## src/rtl/bu_buf_mgr_pkg.sv

```systemverilog
// Shared definitions for the NOU buffer unit: widths, slot status codes and
// the buffer manager FSM state type.
package bu_buf_mgr_pkg;

    localparam int unsigned NOU_BUF_ADDR_WIDTH        = 16;
    localparam int unsigned NOU_BUF_SZ_WIDTH          = 16;
    localparam int unsigned NOU_BUF_SLOT_STATUS_WIDTH = 2;

    // Any status other than FREE counts as not-free; only these two are ever written.
    localparam logic [NOU_BUF_SLOT_STATUS_WIDTH-1:0] NOU_BUF_SLOT_FREE  = 2'd0;
    localparam logic [NOU_BUF_SLOT_STATUS_WIDTH-1:0] NOU_BUF_SLOT_ALLOC = 2'd1;

    typedef enum logic [1:0] {
        StIdle,
        StScan,
        StResp
    } bu_mgr_state_e;

endpackage

```

## src/rtl/bu_buf_slot.sv

```systemverilog
// One buffer-slot register: status is writable, address and size are loaded
// from the reset-value inputs while rstn is low and held afterwards.
module bu_buf_slot
    import bu_buf_mgr_pkg::*;
(
    input  logic                                 clk,
    input  logic                                 rstn,
    input  logic [NOU_BUF_ADDR_WIDTH-1:0]        rst_addr,
    input  logic [NOU_BUF_SZ_WIDTH-1:0]          rst_size,
    input  logic                                 wr_en,
    input  logic [NOU_BUF_SLOT_STATUS_WIDTH-1:0] wr_status,
    output logic [NOU_BUF_SLOT_STATUS_WIDTH-1:0] status,
    output logic [NOU_BUF_ADDR_WIDTH-1:0]        addr,
    output logic [NOU_BUF_SZ_WIDTH-1:0]          size
);

    logic [NOU_BUF_SLOT_STATUS_WIDTH-1:0] status_q;
    logic [NOU_BUF_ADDR_WIDTH-1:0]        addr_q;
    logic [NOU_BUF_SZ_WIDTH-1:0]          size_q;

    always_ff @(posedge clk or negedge rstn) begin
        if (!rstn) begin
            status_q <= NOU_BUF_SLOT_FREE;
            addr_q   <= rst_addr;
            size_q   <= rst_size;
        end else if (wr_en) begin
            status_q <= wr_status;
        end
    end

    assign status = status_q;
    assign addr   = addr_q;
    assign size   = size_q;

endmodule

```

## src/rtl/bu_buf_mgr.sv

```systemverilog
// Buffer-slot manager: round-robin arbitration of allocation requests, linear
// first-fit scan over the slot bank, and a single free port.
module bu_buf_mgr
    import bu_buf_mgr_pkg::*;
#(
    parameter int unsigned NUM_SLOTS = 8,
    parameter int unsigned NUM_REQ   = 4
) (
    input  logic                                 clk,
    input  logic                                 rstn,
    input  logic [NOU_BUF_ADDR_WIDTH-1:0]        cfg_base_addr,
    input  logic [NOU_BUF_SZ_WIDTH-1:0]          cfg_slot_size,
    input  logic [NUM_REQ-1:0]                   alloc_req,
    input  logic [NUM_REQ*NOU_BUF_SZ_WIDTH-1:0]  alloc_size,
    output logic [NUM_REQ-1:0]                   alloc_gnt,
    output logic                                 alloc_ok,
    output logic [$clog2(NUM_SLOTS)-1:0]         alloc_slot,
    output logic [NOU_BUF_ADDR_WIDTH-1:0]        alloc_addr,
    input  logic                                 free_vld,
    input  logic [$clog2(NUM_SLOTS)-1:0]         free_slot,
    output logic                                 free_err,
    output logic [$clog2(NUM_SLOTS):0]           free_cnt
);

    localparam int unsigned AW  = NOU_BUF_ADDR_WIDTH;
    localparam int unsigned SZW = NOU_BUF_SZ_WIDTH;
    localparam int unsigned STW = NOU_BUF_SLOT_STATUS_WIDTH;
    localparam int unsigned SW  = $clog2(NUM_SLOTS);
    localparam int unsigned RW  = $clog2(NUM_REQ);
    localparam int unsigned CW  = SW + 1;

    bu_mgr_state_e        state_q, state_d;
    logic [RW-1:0]        rr_ptr_q, rr_ptr_d;
    logic [RW-1:0]        win_idx_q, win_idx_d;
    logic [SZW-1:0]       win_size_q, win_size_d;
    logic [SW-1:0]        scan_idx_q, scan_idx_d;
    logic [NUM_REQ-1:0]   alloc_gnt_q, alloc_gnt_d;
    logic                 alloc_ok_q, alloc_ok_d;
    logic [SW-1:0]        alloc_slot_q, alloc_slot_d;
    logic [AW-1:0]        alloc_addr_q, alloc_addr_d;
    logic                 free_err_q;
    logic [CW-1:0]        free_cnt_q;

    logic [STW-1:0]       slot_status [NUM_SLOTS];
    logic [AW-1:0]        slot_addr   [NUM_SLOTS];
    logic [SZW-1:0]       slot_size   [NUM_SLOTS];

    logic                 arb_found;
    logic [RW-1:0]        arb_idx;
    int unsigned          cand;
    logic [RW-1:0]        cand_idx;
    logic                 scan_hit;
    logic                 alloc_wr;
    logic                 free_ok;

    // The allocation write lands at the end of RESP, so a same-cycle free still
    // sees the slot as FREE and is rejected.
    assign alloc_wr = (state_q == StResp) && alloc_ok_q;
    assign free_ok  = free_vld && (slot_status[free_slot] == NOU_BUF_SLOT_ALLOC);
    assign scan_hit = (slot_status[scan_idx_q] == NOU_BUF_SLOT_FREE) &&
                      (slot_size[scan_idx_q] >= win_size_q);

    for (genvar i = 0; i < NUM_SLOTS; i++) begin : g_slot
        logic [AW-1:0]  rst_addr;
        logic           alloc_sel;
        logic           free_sel;
        logic           wr_en;
        logic [STW-1:0] wr_status;

        assign rst_addr  = cfg_base_addr + AW'(i) * AW'(cfg_slot_size);
        assign alloc_sel = alloc_wr && (alloc_slot_q == SW'(i));
        assign free_sel  = free_ok && (free_slot == SW'(i));
        assign wr_en     = alloc_sel || free_sel;
        assign wr_status = alloc_sel ? NOU_BUF_SLOT_ALLOC : NOU_BUF_SLOT_FREE;

        bu_buf_slot u_slot (
            .clk       (clk),
            .rstn      (rstn),
            .rst_addr  (rst_addr),
            .rst_size  (cfg_slot_size),
            .wr_en     (wr_en),
            .wr_status (wr_status),
            .status    (slot_status[i]),
            .addr      (slot_addr[i]),
            .size      (slot_size[i])
        );
    end

    always_comb begin
        arb_found = 1'b0;
        arb_idx   = '0;
        cand      = 0;
        cand_idx  = '0;
        for (int unsigned k = 0; k < NUM_REQ; k++) begin
            cand     = (32'(rr_ptr_q) + k) % NUM_REQ;
            cand_idx = RW'(cand);
            if (!arb_found && alloc_req[cand_idx]) begin
                arb_found = 1'b1;
                arb_idx   = cand_idx;
            end
        end
    end

    always_comb begin
        state_d      = state_q;
        rr_ptr_d     = rr_ptr_q;
        win_idx_d    = win_idx_q;
        win_size_d   = win_size_q;
        scan_idx_d   = scan_idx_q;
        alloc_gnt_d  = '0;
        alloc_ok_d   = 1'b0;
        alloc_slot_d = alloc_slot_q;
        alloc_addr_d = alloc_addr_q;
        unique case (state_q)
            StIdle: begin
                if (arb_found) begin
                    win_idx_d  = arb_idx;
                    win_size_d = alloc_size[32'(arb_idx) * SZW +: SZW];
                    scan_idx_d = '0;
                    state_d    = StScan;
                end
            end
            StScan: begin
                if (scan_hit) begin
                    state_d                = StResp;
                    alloc_gnt_d[win_idx_q] = 1'b1;
                    alloc_ok_d             = 1'b1;
                    alloc_slot_d           = scan_idx_q;
                    alloc_addr_d           = slot_addr[scan_idx_q];
                end else if (scan_idx_q == SW'(NUM_SLOTS - 1)) begin
                    state_d                = StResp;
                    alloc_gnt_d[win_idx_q] = 1'b1;
                end else begin
                    scan_idx_d = scan_idx_q + 1'b1;
                end
            end
            StResp: begin
                rr_ptr_d = (win_idx_q == RW'(NUM_REQ - 1)) ? '0 : win_idx_q + 1'b1;
                state_d  = StIdle;
            end
            default: state_d = StIdle;
        endcase
    end

    always_ff @(posedge clk or negedge rstn) begin
        if (!rstn) begin
            state_q      <= StIdle;
            rr_ptr_q     <= '0;
            win_idx_q    <= '0;
            win_size_q   <= '0;
            scan_idx_q   <= '0;
            alloc_gnt_q  <= '0;
            alloc_ok_q   <= 1'b0;
            alloc_slot_q <= '0;
            alloc_addr_q <= '0;
            free_err_q   <= 1'b0;
            free_cnt_q   <= CW'(NUM_SLOTS);
        end else begin
            state_q      <= state_d;
            rr_ptr_q     <= rr_ptr_d;
            win_idx_q    <= win_idx_d;
            win_size_q   <= win_size_d;
            scan_idx_q   <= scan_idx_d;
            alloc_gnt_q  <= alloc_gnt_d;
            alloc_ok_q   <= alloc_ok_d;
            alloc_slot_q <= alloc_slot_d;
            alloc_addr_q <= alloc_addr_d;
            free_err_q   <= free_vld && !free_ok;
            free_cnt_q   <= free_cnt_q + CW'(free_ok) - CW'(alloc_wr);
        end
    end

    assign alloc_gnt  = alloc_gnt_q;
    assign alloc_ok   = alloc_ok_q;
    assign alloc_slot = alloc_slot_q;
    assign alloc_addr = alloc_addr_q;
    assign free_err   = free_err_q;
    assign free_cnt   = free_cnt_q;

endmodule

```

## config.mk

```make
export PLATFORM = ihp-sg13g2
export DESIGN_NAME = bu_buf_mgr
export DESIGN_NICKNAME = d
export VERILOG_FILES = /design/src/rtl/bu_buf_mgr_pkg.sv /design/src/rtl/bu_buf_slot.sv /design/src/rtl/bu_buf_mgr.sv
export SDC_FILE = /design/constraint.sdc
export NUM_CORES = 1
export LEC_CHECK = 0
export BUFFER_PORTS_ARGS = -buffer_cell sg13g2_buf_2
export CAP_MARGIN = 5
export CORE_ASPECT_RATIO = 2
export CORE_UTILIZATION = 26
export DETAILED_ROUTE_END_ITERATION = 10
export MAX_ROUTING_LAYER = Metal4
export SLEW_MARGIN = 0
export SYNTH_ARGS = -nofsm -noshare
export SYNTH_HDL_FRONTEND = slang
export SYNTH_SLANG_ARGS = --single-unit
```

## constraint.sdc

```tcl
create_clock -name clk -period 3.4 [get_ports clk]
set_input_delay 0.34 -clock clk [delete_from_list [all_inputs] [get_ports clk]]
set_output_delay 0.34 -clock clk [all_outputs]
set_load 0.1 [all_outputs]
```

==> run_results.csv, run 1 <==
group,metric,value,unit
run_status,status,"finished, final reports clean",
clock_tree,cts_resized,0,
clock_tree,h-tree-depth,4,
detailed_routing,wl,62.2,mm
synth,ys_seq_elements,196,
setup_path,critPathKind,"flip-flop to flip-flop",
synth,avgSynthCellArea,13.3,um^2
global_routing,grt_use_total,9.07,%
floorplanning,core_area,0.0962,mm^2
placed_design,port_buffers,134,
timing,untimed_endpoints,134,
power,power_leakage,4370,nW
clock_tree,tritoncts,"built",
hold_path,holdPathStages,2,
floorplanning,die_h,475,um
detailed_routing,via_count,14367,
timing,clock_skew,0.00422,ns
clock_tree,cts-root-buf,"buf_16",
hold_path,hold_end,"free_err",
floorplanning,tap_cells,0,
timing,finalSetupTns,0,ns
floorplanning,boundaryPins,135,
floorplanning,start_util,26.2,%
power,ir_drop,0.00436,V
setup_path,endpoint_kind,"flip-flop",
setup_path,cp_max_fo,8,
layout,syn_to_final_growth,11.3,%
clock_tree,cts_setup_buffers,0,
timing,clock.fmax,376,MHz
synth,synthTopCellsByArea,"dllrq_1 (15%), dfrbpq_1 (12%), xnor2_1 (10%), mux4_1 (7.4%), o21ai_1 (6.4%)",
detailed_routing,via_per_inst,6.58,
detailed_routing,wire_per_inst,28.5,um
clock_tree,ctsHoldBuffers,0,
floorplanning,die_width,255,um
setup_path,regToRegEndpoint,"alloc_addr[1]",
timing,finalCritPeriodShare,78.3,%
synth,synth_top_area_share,15.4,%
layout,finalInstanceArea,0.0280,mm^2
global_routing,grt_pass1_wl,92.9,mm
timing,setup_violations,0,
setup_path,critPathArrivalTime,2.78,ns
setup_path,timing.reg2reg.setup_slack,0.74,ns
global_routing,grt_max_degree,9,
detailed_routing,top_layer,"Metal4",
setup_path,cp-start-kind,"flip-flop",
detailed_routing,wl_metal4,5.77,mm
layout,nets,2290,
clock_tree,cts_buffers,25,
global_routing,grt_pass1_vias,12656,
detailed_routing,ant_nets,0,
global_routing,antenna_found_initial,0,
floorplanning,die_area,0.121,mm^2
placed_design,placed_cell_area,0.0269,mm^2
setup_path,crit_required,3.51,ns
timing,rsz0062_at_grt,"no",
placed_design,dp_slack,0.729,ns
power,powerDensity,241,mW/mm^2
detailed_routing,route.metal3.wl,19.0,mm
synth,ys_top_cells_by_count,"nor2_1 (195), o21ai_1 (177), xnor2_1 (173), a21oi_1 (156), buf_1 (156)",
synth,synth_area,0.0252,mm^2
clock_tree,clock_path_buffers,3,
synth,syn_inst,1895,
detailed_routing,wl_metal2,37.4,mm
synth,synth.most_common_cell,"nor2_1",
timing,worst_slew_pin_slew,0.565,ns
timing,unclocked_regs,134,
flow_run,max_cap_viol_count,0,
synth,yosys_warnings,17,
timing,slew_viol_final,0,
global_routing,gr-total-overflow,0,
detailed_routing,drtPass1Iterations,5,
synth,synth_top_flop_cell,"dllrq_1",
floorplanning,rows,116,
synth,synthDistinctLibCells,39,
timing,setup_slack,0.737,ns
clock_tree,path_clk_slew,0.02,ns
setup_path,reg2reg_from,"win_size_q[0]",
timing,hold_viol_final,0,
hold_path,hold_path.startpoint,"free_vld",
layout,num_antenna_cells,0,
synth,yosysTopAreaCell,"dllrq_1",
detailed_routing,drtIter0Drc,1217,
setup_path,r2r_cells,17,
timing,drv_fanout,0,
clock_tree,insertion_delay,0.23,ns
detailed_routing,drc_errors,0,
timing,min_period,2.66,ns
layout,drive_above_1_share,7.69,%
placed_design,globalplace.congestion,0.604,
placed_design,dp_hpwl,53.1,mm
timing,relSlewSlack,77.5,%
hold_path,holdCritPathClass,"primary input to flip-flop",
## metrics by stage
stage | util (%) | hold slack, ns | cells | power (mW)
after global placement | 28.0 | 0.273 | 2157 | 5.33
after detailed placement | 28.0 | 0.274 | 2157 | 5.35
final | 29.2 | 0.270 | 2184 | 6.75
after global routing | 29.2 | 0.246 | 2184 | 7.10
after CTS | 29.2 | 0.253 | 2184 | 6.77
after floorplan | - | 0.260 | 2028 | 4.62
## sequential cells by signal (all words and copies together) (netlist names), 3 cells and up
name,count
alloc_gnt,4
g_slot.u_slot.status,8
alloc_slot,3
g_slot.u_slot.size,16
scan_idx_q,3
win_size_q,16
free_cnt,4
alloc_addr,16
g_slot.u_slot.addr,118
## routing by layer
| metal | global-route usage [%] | up-vias |
|---|---|---|
| Metal1 | - | 7124 |
| Metal3 | 6.56 | 709 |
| Metal5 | - | - |
| Metal4 | 0.424 | 0 |
| Metal2 | 20.9 | 6534 |
## worst max-delay path by stage
stage / start / end / slack, ns
4_1_cts: win_size_q[0] / alloc_addr[1] / 0.71
5_1_grt: win_size_q[0] / alloc_addr[1] / 0.41
3_3_place_gp: win_size_q[0] / alloc_addr[1] / 0.74
2_1_floorplan: win_size_q[0] / alloc_slot[0] / 1.31
3_5_place_dp: win_size_q[0] / alloc_addr[1] / 0.73
6_report: win_size_q[0] / alloc_addr[1] / 0.74
## worst max-delay path: stages, from the launching register on
cell	delay (ns)
dfrbpq_1	0.18
nand2b_1	0.08
a21oi_1	0.10
o21ai_1	0.09
a221oi_1	0.19
or4_1	0.15
nand3_1	0.10
a221oi_1	0.20
nor4_1	0.09
nor3_1	0.21
o21ai_1	0.10
a21oi_1	0.08
nor2_1	0.04
o21ai_1	0.24
nor2_1	0.26
buf_1	0.15
buf_1	0.14
mux2_1	0.15
## power breakdown
| part | switching, mW | internal [mW] | total [mW] |
|---|---|---|---|
| clock | 0.345 | 1.07 | 1.42 |
| sequential | 0.203 | 1.97 | 2.18 |
| combinational | 1.87 | 1.29 | 3.16 |
| total | 2.42 | 4.33 | 6.75 |
## layout make-up
cell class | count | area, um^2
fill | 6638 | 68100
sequential | 196 | 6930
inverter | 54 | 298
clock buffer | 25 | 1130
tie | 134 | 973
multi-input combinational | 1428 | 15900
clock inverter | 2 | 10.9
timing repair buffer | 345 | 2750
## logic make-up after synthesis
group | count (synthesis) | synth area share, %
latches | 134 | 15.4
simple gates | 644 | 21.5
mux | 72 | 9.07
flops | 62 | 12.1
xor+xnor | 235 | 13.5
compound gates | 477 | 19.2
other cells | 1 | 0.0288
buf+inv | 270 | 9.14
## layout by cell type, fill, tap and decap left out, drive strengths merged
cell type and instances:
buf 370, nor2 196, o21ai 177, xnor2 173, a21oi 158, nand2 152, dllrq 134, tiehi 134
xor2 62, dfrbpq 62, inv 56, a22oi 54, nand3 51, mux4 49, nand2b 49, a21o 44
a221oi 44, nor2b 39, nor3 36, and2 33, or2 30, mux2 23, nand4 14, and3 14
nor4 11, nand3b 7, or4 5, and4 4, or3 3
Note: power is estimated with default switching activity, not from simulation.
==> run 2: changes to the inputs <==
clock period = 2.25 ns   (was 3.4 ns; I/O delays follow)
==> run 2 against run 1 <==
Compared with the run above: worst setup slack lost 0.71 ns; utilization grew 0.18 points; die area is the same; worst hold slack lost 0.11 ns; final area grew 0.61%; count of clock-buffer cells in the layout is the same; sequential cell count is the same; maximum frequency grew 20%; global-route usage is essentially flat; via count is essentially flat; largest power group unchanged.
==> run_results.csv, run 2 (same netlist as run 1, synthesis figures left out) <==
group,metric,value,unit
run_status,status,"finished, final reports clean",
detailed_routing,drtPass1Iterations,5,
clock_tree,h-tree-depth,4,
detailed_routing,drc_errors,0,
setup_path,timing.reg2reg.setup_slack,0.03,ns
floorplanning,boundaryPins,135,
clock_tree,tritoncts,"built",
timing,untimed_endpoints,134,
floorplanning,start_util,26.2,%
layout,nets,2299,
power,power_leakage,4360,nW
floorplanning,die_h,475,um
floorplanning,die_area,0.121,mm^2
global_routing,grt_use_total,9.08,%
detailed_routing,drtIter0Drc,1400,
layout,layout_commonest_cell,"buf_1",
global_routing,grt_max_degree,9,
setup_path,cp_max_fo,8,
clock_tree,cts_buffers,25,
clock_tree,path_clk_slew,0.02,ns
timing,timing.hold.ws,0.163,ns
detailed_routing,wire_per_inst,28.4,um
placed_design,dp_cells,2161,
timing,clock.fmax,450,MHz
detailed_routing,ant_nets,0,
clock_tree,cts-root-buf,"buf_16",
floorplanning,core_area,0.0962,mm^2
detailed_routing,wl,62.4,mm
timing,finalSetupTns,0,ns
layout,drive_above_1_share,8.62,%
power,ir_drop,0.00584,V
placed_design,dp_hpwl,52.9,mm
setup_path,endpoint_kind,"flip-flop",
layout,multi_input_area,0.0160,mm^2
layout,final_cell_mix,"buf_1 (207), nor2_1 (194), o21ai_1 (177), xnor2_1 (173), a21oi_1 (154)",
placed_design,globalplace.congestion,0.598,
flow_run,max_cap_viol_count,0,
global_routing,gr-total-overflow,0,
hold_path,holdCritPathClass,"primary input to flip-flop",
layout,largest_register_ffs,118,
setup_path,critPathArrivalTime,2.33,ns
hold_path,holdPathStages,2,
setup_path,crit_required,2.36,ns
layout,final-seq-area,0.00693,mm^2
hold_path,hold_end,"free_err",
timing,min_period,2.22,ns
clock_tree,insertion_delay,0.23,ns
layout,syn_to_final_growth,12.0,%
layout,num_antenna_cells,0,
setup_path,cp-start-kind,"flip-flop",
layout,fill_cells,6656,
timing,hold_viol_final,0,
detailed_routing,via_count,14359,
setup_path,regToRegEndpoint,"alloc_slot[1]",
clock_tree,clock_path_buffers,3,
placed_design,port_buffers,134,
timing,worst_slew_pin_slew,0.537,ns
timing,slew_viol_final,0,
timing,drv_fanout,0,
floorplanning,rows,116,
timing,relSlewSlack,78.6,%
timing,unclocked_regs,134,
setup_path,reg2reg_from,"win_size_q[0]",
global_routing,grt_pass1_vias,12874,
layout,finalInstanceArea,0.0282,mm^2
floorplanning,tap_cells,0,
placed_design,placed_cell_area,0.0270,mm^2
timing,setup_violations,0,
timing,rsz0062_at_grt,"yes",
hold_path,hold_path.startpoint,"free_vld",
global_routing,antenna_found_initial,0,
global_routing,grt_pass1_wl,93.1,mm
power,powerDensity,367,mW/mm^2
clock_tree,ctsHoldBuffers,0,
timing,clock_skew,0.00621,ns
detailed_routing,via_per_inst,6.55,
setup_path,critPathKind,"flip-flop to flip-flop",
layout,final_cells,2193,
timing,finalCritPeriodShare,98.7,%
floorplanning,die_width,255,um
setup_path,r2r_cells,17,
[run 2: changes by cell type in the layout (fill, tap and decap cells not counted), moves of 2 or more]
cell	before	now
nor4_1	10	8
buf_1	210	207
a21oi_2	2	4
a21oi_1	156	154
buf_4	0	3
nand2_2	0	2
nor4_2	1	3
buf_2	135	143
nand2_1	152	150
[run 2: cell type report]
class | instances | share of cell area (%)
multi-input cells | 1428 | 56.7
inverters | 54 | 1.05
clock inverters | 2 | 0.0386
flip-flops and latches | 196 | 24.6
tie cells | 134 | 3.45
repair buffers | 354 | 10.2
clock buffers | 25 | 4.02
[run 2: worst max-delay path, cell delays in order, from the launching register on]
cell and delay, ns:
dfrbpq_1 0.18, nand2b_1 0.09, a21oi_2 0.08, o21ai_1 0.09, a221oi_1 0.17, or4_1 0.13
nand3_1 0.12, a221oi_1 0.26, nor4_2 0.08, nor3_2 0.13, o21ai_1 0.09, a21oi_1 0.08
nor2_1 0.05, o21ai_1 0.13, nor2_1 0.09, buf_1 0.09, buf_4 0.10, mux2_1 0.13
[run 2: repair_timing]
action,4_1_cts,5_1_grt
setup endpoints to repair,1,27
setup buffers,0,6
gates resized for setup,1,12
pin swaps,0,13
[run 2: layer usage]
layer	GRT usage [%]	vias up	wire (um)
Metal5	-	-	0
Metal4	0.613	0	5680
Metal3	6.84	659	19400
Metal2	20.4	6559	37300
Metal1	-	7141	-
[run 2: worst max path at each step]
stage | cells after the start | to | start | slack [ns]
floorplan | 18 | alloc_slot[0] | win_size_q[0] | 0.16
global route | 18 | alloc_addr[12] | win_size_q[0] | -0.14
detailed placement | 17 | scan_idx_q[1] | win_size_q[0] | -0.005
CTS | 17 | scan_idx_q[1] | win_size_q[0] | 0.04
finish | 17 | alloc_slot[1] | win_size_q[0] | 0.03
global placement | 17 | scan_idx_q[1] | win_size_q[0] | 0.02
[run 2: through the flow]
step	total power [mW]	utilization, %	setup slack [ns]
floorplan	6.98	-	0.161
detailed placement	8.15	28.0	-0.00516
global route	10.9	29.3	-0.137
finish	10.4	29.3	0.0298
global placement	8.13	28.0	0.0200
CTS	10.3	29.2	0.0417
[run 2: where the power goes]
group,switching [mW],internal [mW]
clock,0.517,1.61
combinational,2.87,2.05
sequential,0.317,2.98
total,3.70,6.65
==> run 3: changes to the inputs <==
GPL_TIMING_DRIVEN = 0   (was unset)
==> run 3 against run 2 <==
Compared with the run above: the run now ends with negative setup slack unresolved; clock power hardly changed; first-iteration DRC count is 14% higher; combinational power is 20% higher; power is 8.6% higher; utilization is 2.1 points higher; critical path depth is 2 higher; clock skew is 0.0018 ns lower; final area is 7.1% higher; critical endpoint is now alloc_slot[0]; sequential share of layout area is 1.6 points lower.
==> run_results.csv, run 3 (same netlist as run 1, synthesis figures left out) <==
group,metric,value,unit
detailed_routing,wl_metal2,41.9,mm
power,powerDensity,372,mW/mm^2
detailed_routing,drc_errors,0,
setup_path,cpMaxStageDelayCell,"dfrbpq_2",
timing,clock_skew,0.00445,ns
placed_design,port_buffers,131,
timing,setup_violations,29,
timing,min_period,2.50,ns
floorplanning,die_area,0.121,mm^2
timing,unclocked_regs,134,
detailed_routing,wl_metal4,16.2,mm
layout,layout_commonest_cell,"buf_1",
floorplanning,start_util,26.2,%
timing,finalSetupTns,-5.85,ns
setup_path,cp.depth,19,
clock_tree,h-tree-depth,4,
detailed_routing,drtIter0Drc,1600,
floorplanning,core_area,0.0962,mm^2
setup_path,cp_top_family,"compound AO/OA/AOI/OAI gates",
timing,hold_viol_final,0,
clock_tree,tritoncts,"built",
placed_design,dp_hpwl,70.4,mm
global_routing,gr-total-overflow,0,
global_routing,grt_use_total,11.7,%
clock_tree,clock_path_buffers,3,
clock_tree,cts_buffers,25,
layout,largest_register_ffs,118,
floorplanning,die_width,255,um
timing,relSlewSlack,80.9,%
layout,nets,2472,
placed_design,placed_cell_area,0.0286,mm^2
setup_path,critPathArrivalTime,2.60,ns
setup_path,cp_max_fo,8,
global_routing,grt_pass1_wl,114,mm
detailed_routing,via_per_inst,6.69,
detailed_routing,via_count,15821,
setup_path,crit_buf_inv,4,
timing,setup_slack,-0.252,ns
timing,clock.fmax,400,MHz
layout,fill_cells,6595,
run_status,status,"finished with violations",
detailed_routing,drtPass1Iterations,5,
layout,drive_above_1_share,11.5,%
global_routing,grt_max_degree,9,
timing,worst_slew_pin_slew,0.478,ns
layout,num_antenna_cells,0,
clock_tree,path_clk_slew,0.02,ns
layout,finalInstanceArea,0.0302,mm^2
global_routing,grt_pass1_vias,14208,
timing,finalCritPeriodShare,111,%
hold_path,holdCritPathClass,"primary input to flip-flop",
floorplanning,die_h,475,um
setup_path,slowest_delay,0.20,ns
setup_path,cp_common_cell,"o21ai_1",
clock_tree,insertion_delay,0.23,ns
global_routing,antenna_found_initial,1,
setup_path,critPathKind,"flip-flop to flip-flop",
hold_path,holdPathStages,2,
power,power_leakage,4260,nW
timing,slew_viol_final,0,
run_status,failed_checks,"negative setup slack",
layout,multi_input_area,0.0161,mm^2
timing,rsz0062_at_grt,"yes",
timing,untimed_endpoints,134,
layout,final_cell_mix,"buf_1 (317), nor2_1 (185), o21ai_1 (177), xnor2_1 (173), buf_2 (166)",
setup_path,cp-start-kind,"flip-flop",
layout,final-seq-area,0.00693,mm^2
clock_tree,cts-root-buf,"buf_16",
setup_path,crit_chain,"nand2b_1 > a21oi_2 > o21ai_1 > a221oi_1 > or4_1 > nand3_1 > a221oi_1 > buf_2 > nor4_2 > nor3_2 > o21ai_1 > a21oi_1 > nor2_1 > o21ai_1 > buf_2 > nor2_2 > buf_8 > buf_16 > mux2_1",
floorplanning,tap_cells,0,
power,ir_drop,0.0178,V
detailed_routing,wl,80.6,mm
floorplanning,boundaryPins,135,
detailed_routing,wire_per_inst,34.1,um
clock_tree,ctsHoldBuffers,0,
setup_path,r2r_cells,19,
placed_design,globalplace.congestion,0.631,
flow_run,max_cap_viol_count,0,
setup_path,endpoint_kind,"flip-flop",
placed_design,dp_cells,2328,
detailed_routing,ant_nets,0,
layout,final_cells,2366,
timing,drv_fanout,0,
detailed_routing,top_layer,"Metal4",
placed_design,dp_slack,-0.809,ns
setup_path,crit_required,2.35,ns
layout,syn_to_final_growth,20.0,%
detailed_routing,route.metal3.wl,22.5,mm
floorplanning,rows,116,
==> run 3: changes by cell type in the layout (fill, tap and decap cells not counted), moves of 9 or more <==
| cell | delta |
|---|---|
| buf_1 | +110 |
| nor2_1 | -9 |
| buf_4 | +16 |
| buf_2 | +23 |
| buf_8 | +19 |
| a21oi_1 | -9 |
| a21oi_2 | +9 |
| nor2_2 | +9 |
==> run 3: report_power, final <==
| group | internal [mW] | total [mW] | switching [mW] |
|---|---|---|---|
| clock | 1.61 | 2.13 | 0.511 |
| sequential | 2.97 | 3.22 | 0.244 |
| combinational | 2.50 | 5.89 | 3.39 |
| total | 7.09 | 11.2 | 4.15 |
==> run 3: worst reg2reg max path, stage delays in order (launching register included) <==
cell and delay [ns]:
dfrbpq_2 0.20, nand2b_1 0.09, a21oi_2 0.07, o21ai_1 0.10, a221oi_1 0.18, or4_1 0.15
nand3_1 0.13, a221oi_1 0.15, buf_2 0.12, nor4_2 0.05, nor3_2 0.18, o21ai_1 0.11
a21oi_1 0.08, nor2_1 0.05, o21ai_1 0.16, buf_2 0.14, nor2_2 0.09, buf_8 0.11
buf_16 0.08, mux2_1 0.14
==> run 3: path summary, 6_finish.rpt <==
kind	startpoint	endpoint	slack (ns)
worst max-delay path	win_size_q[0]	alloc_slot[0]	-0.25
worst min-delay path	free_vld	free_err	0.16
worst max register to register	win_size_q[0]	alloc_slot[0]	-0.25
worst min register to register	free_cnt[3]	free_cnt[3]	0.28
max in group asynchronous	rstn	alloc_addr[2]	0.98
min in group asynchronous	rstn	win_idx_q[1]	0.65
==> run 3: area by class of cell <==
cell class              instances  area share [%]
inverters                      54           0.985
clock inverters                 2          0.0360
plain buffers                 215            6.85
clock buffers                  25            3.75
multi-input cells            1428            53.3
flip-flops and latches        196            22.9
tie cells                     134            3.22
repair buffers                312            8.97
==> run 3: per-layer routing <==
layer	track usage (%)	vias to the layer above
Metal1	-	7498
Metal4	3.92	0
Metal5	-	-
Metal2	24.2	7106
Metal3	7.92	1217
==> run 3: metrics by stage <==
step / power (mW) / utilization, % / hold WS (ns)
finish: 11.2 / 31.4 / 0.160
global route: 11.8 / 31.4 / 0.142
CTS: 11.1 / 31.2 / 0.140
detailed placement: 8.58 / 29.7 / 0.272
global placement: 8.39 / 28.4 / 0.271
floorplan: 6.98 / - / 0.260
==> run 3: what timing repair did <==
action,4_1_cts,5_1_grt
endpoints found under the setup margin,29,37
setup buffers,9,3
gates resized for setup,42,22
pin swaps,14,1
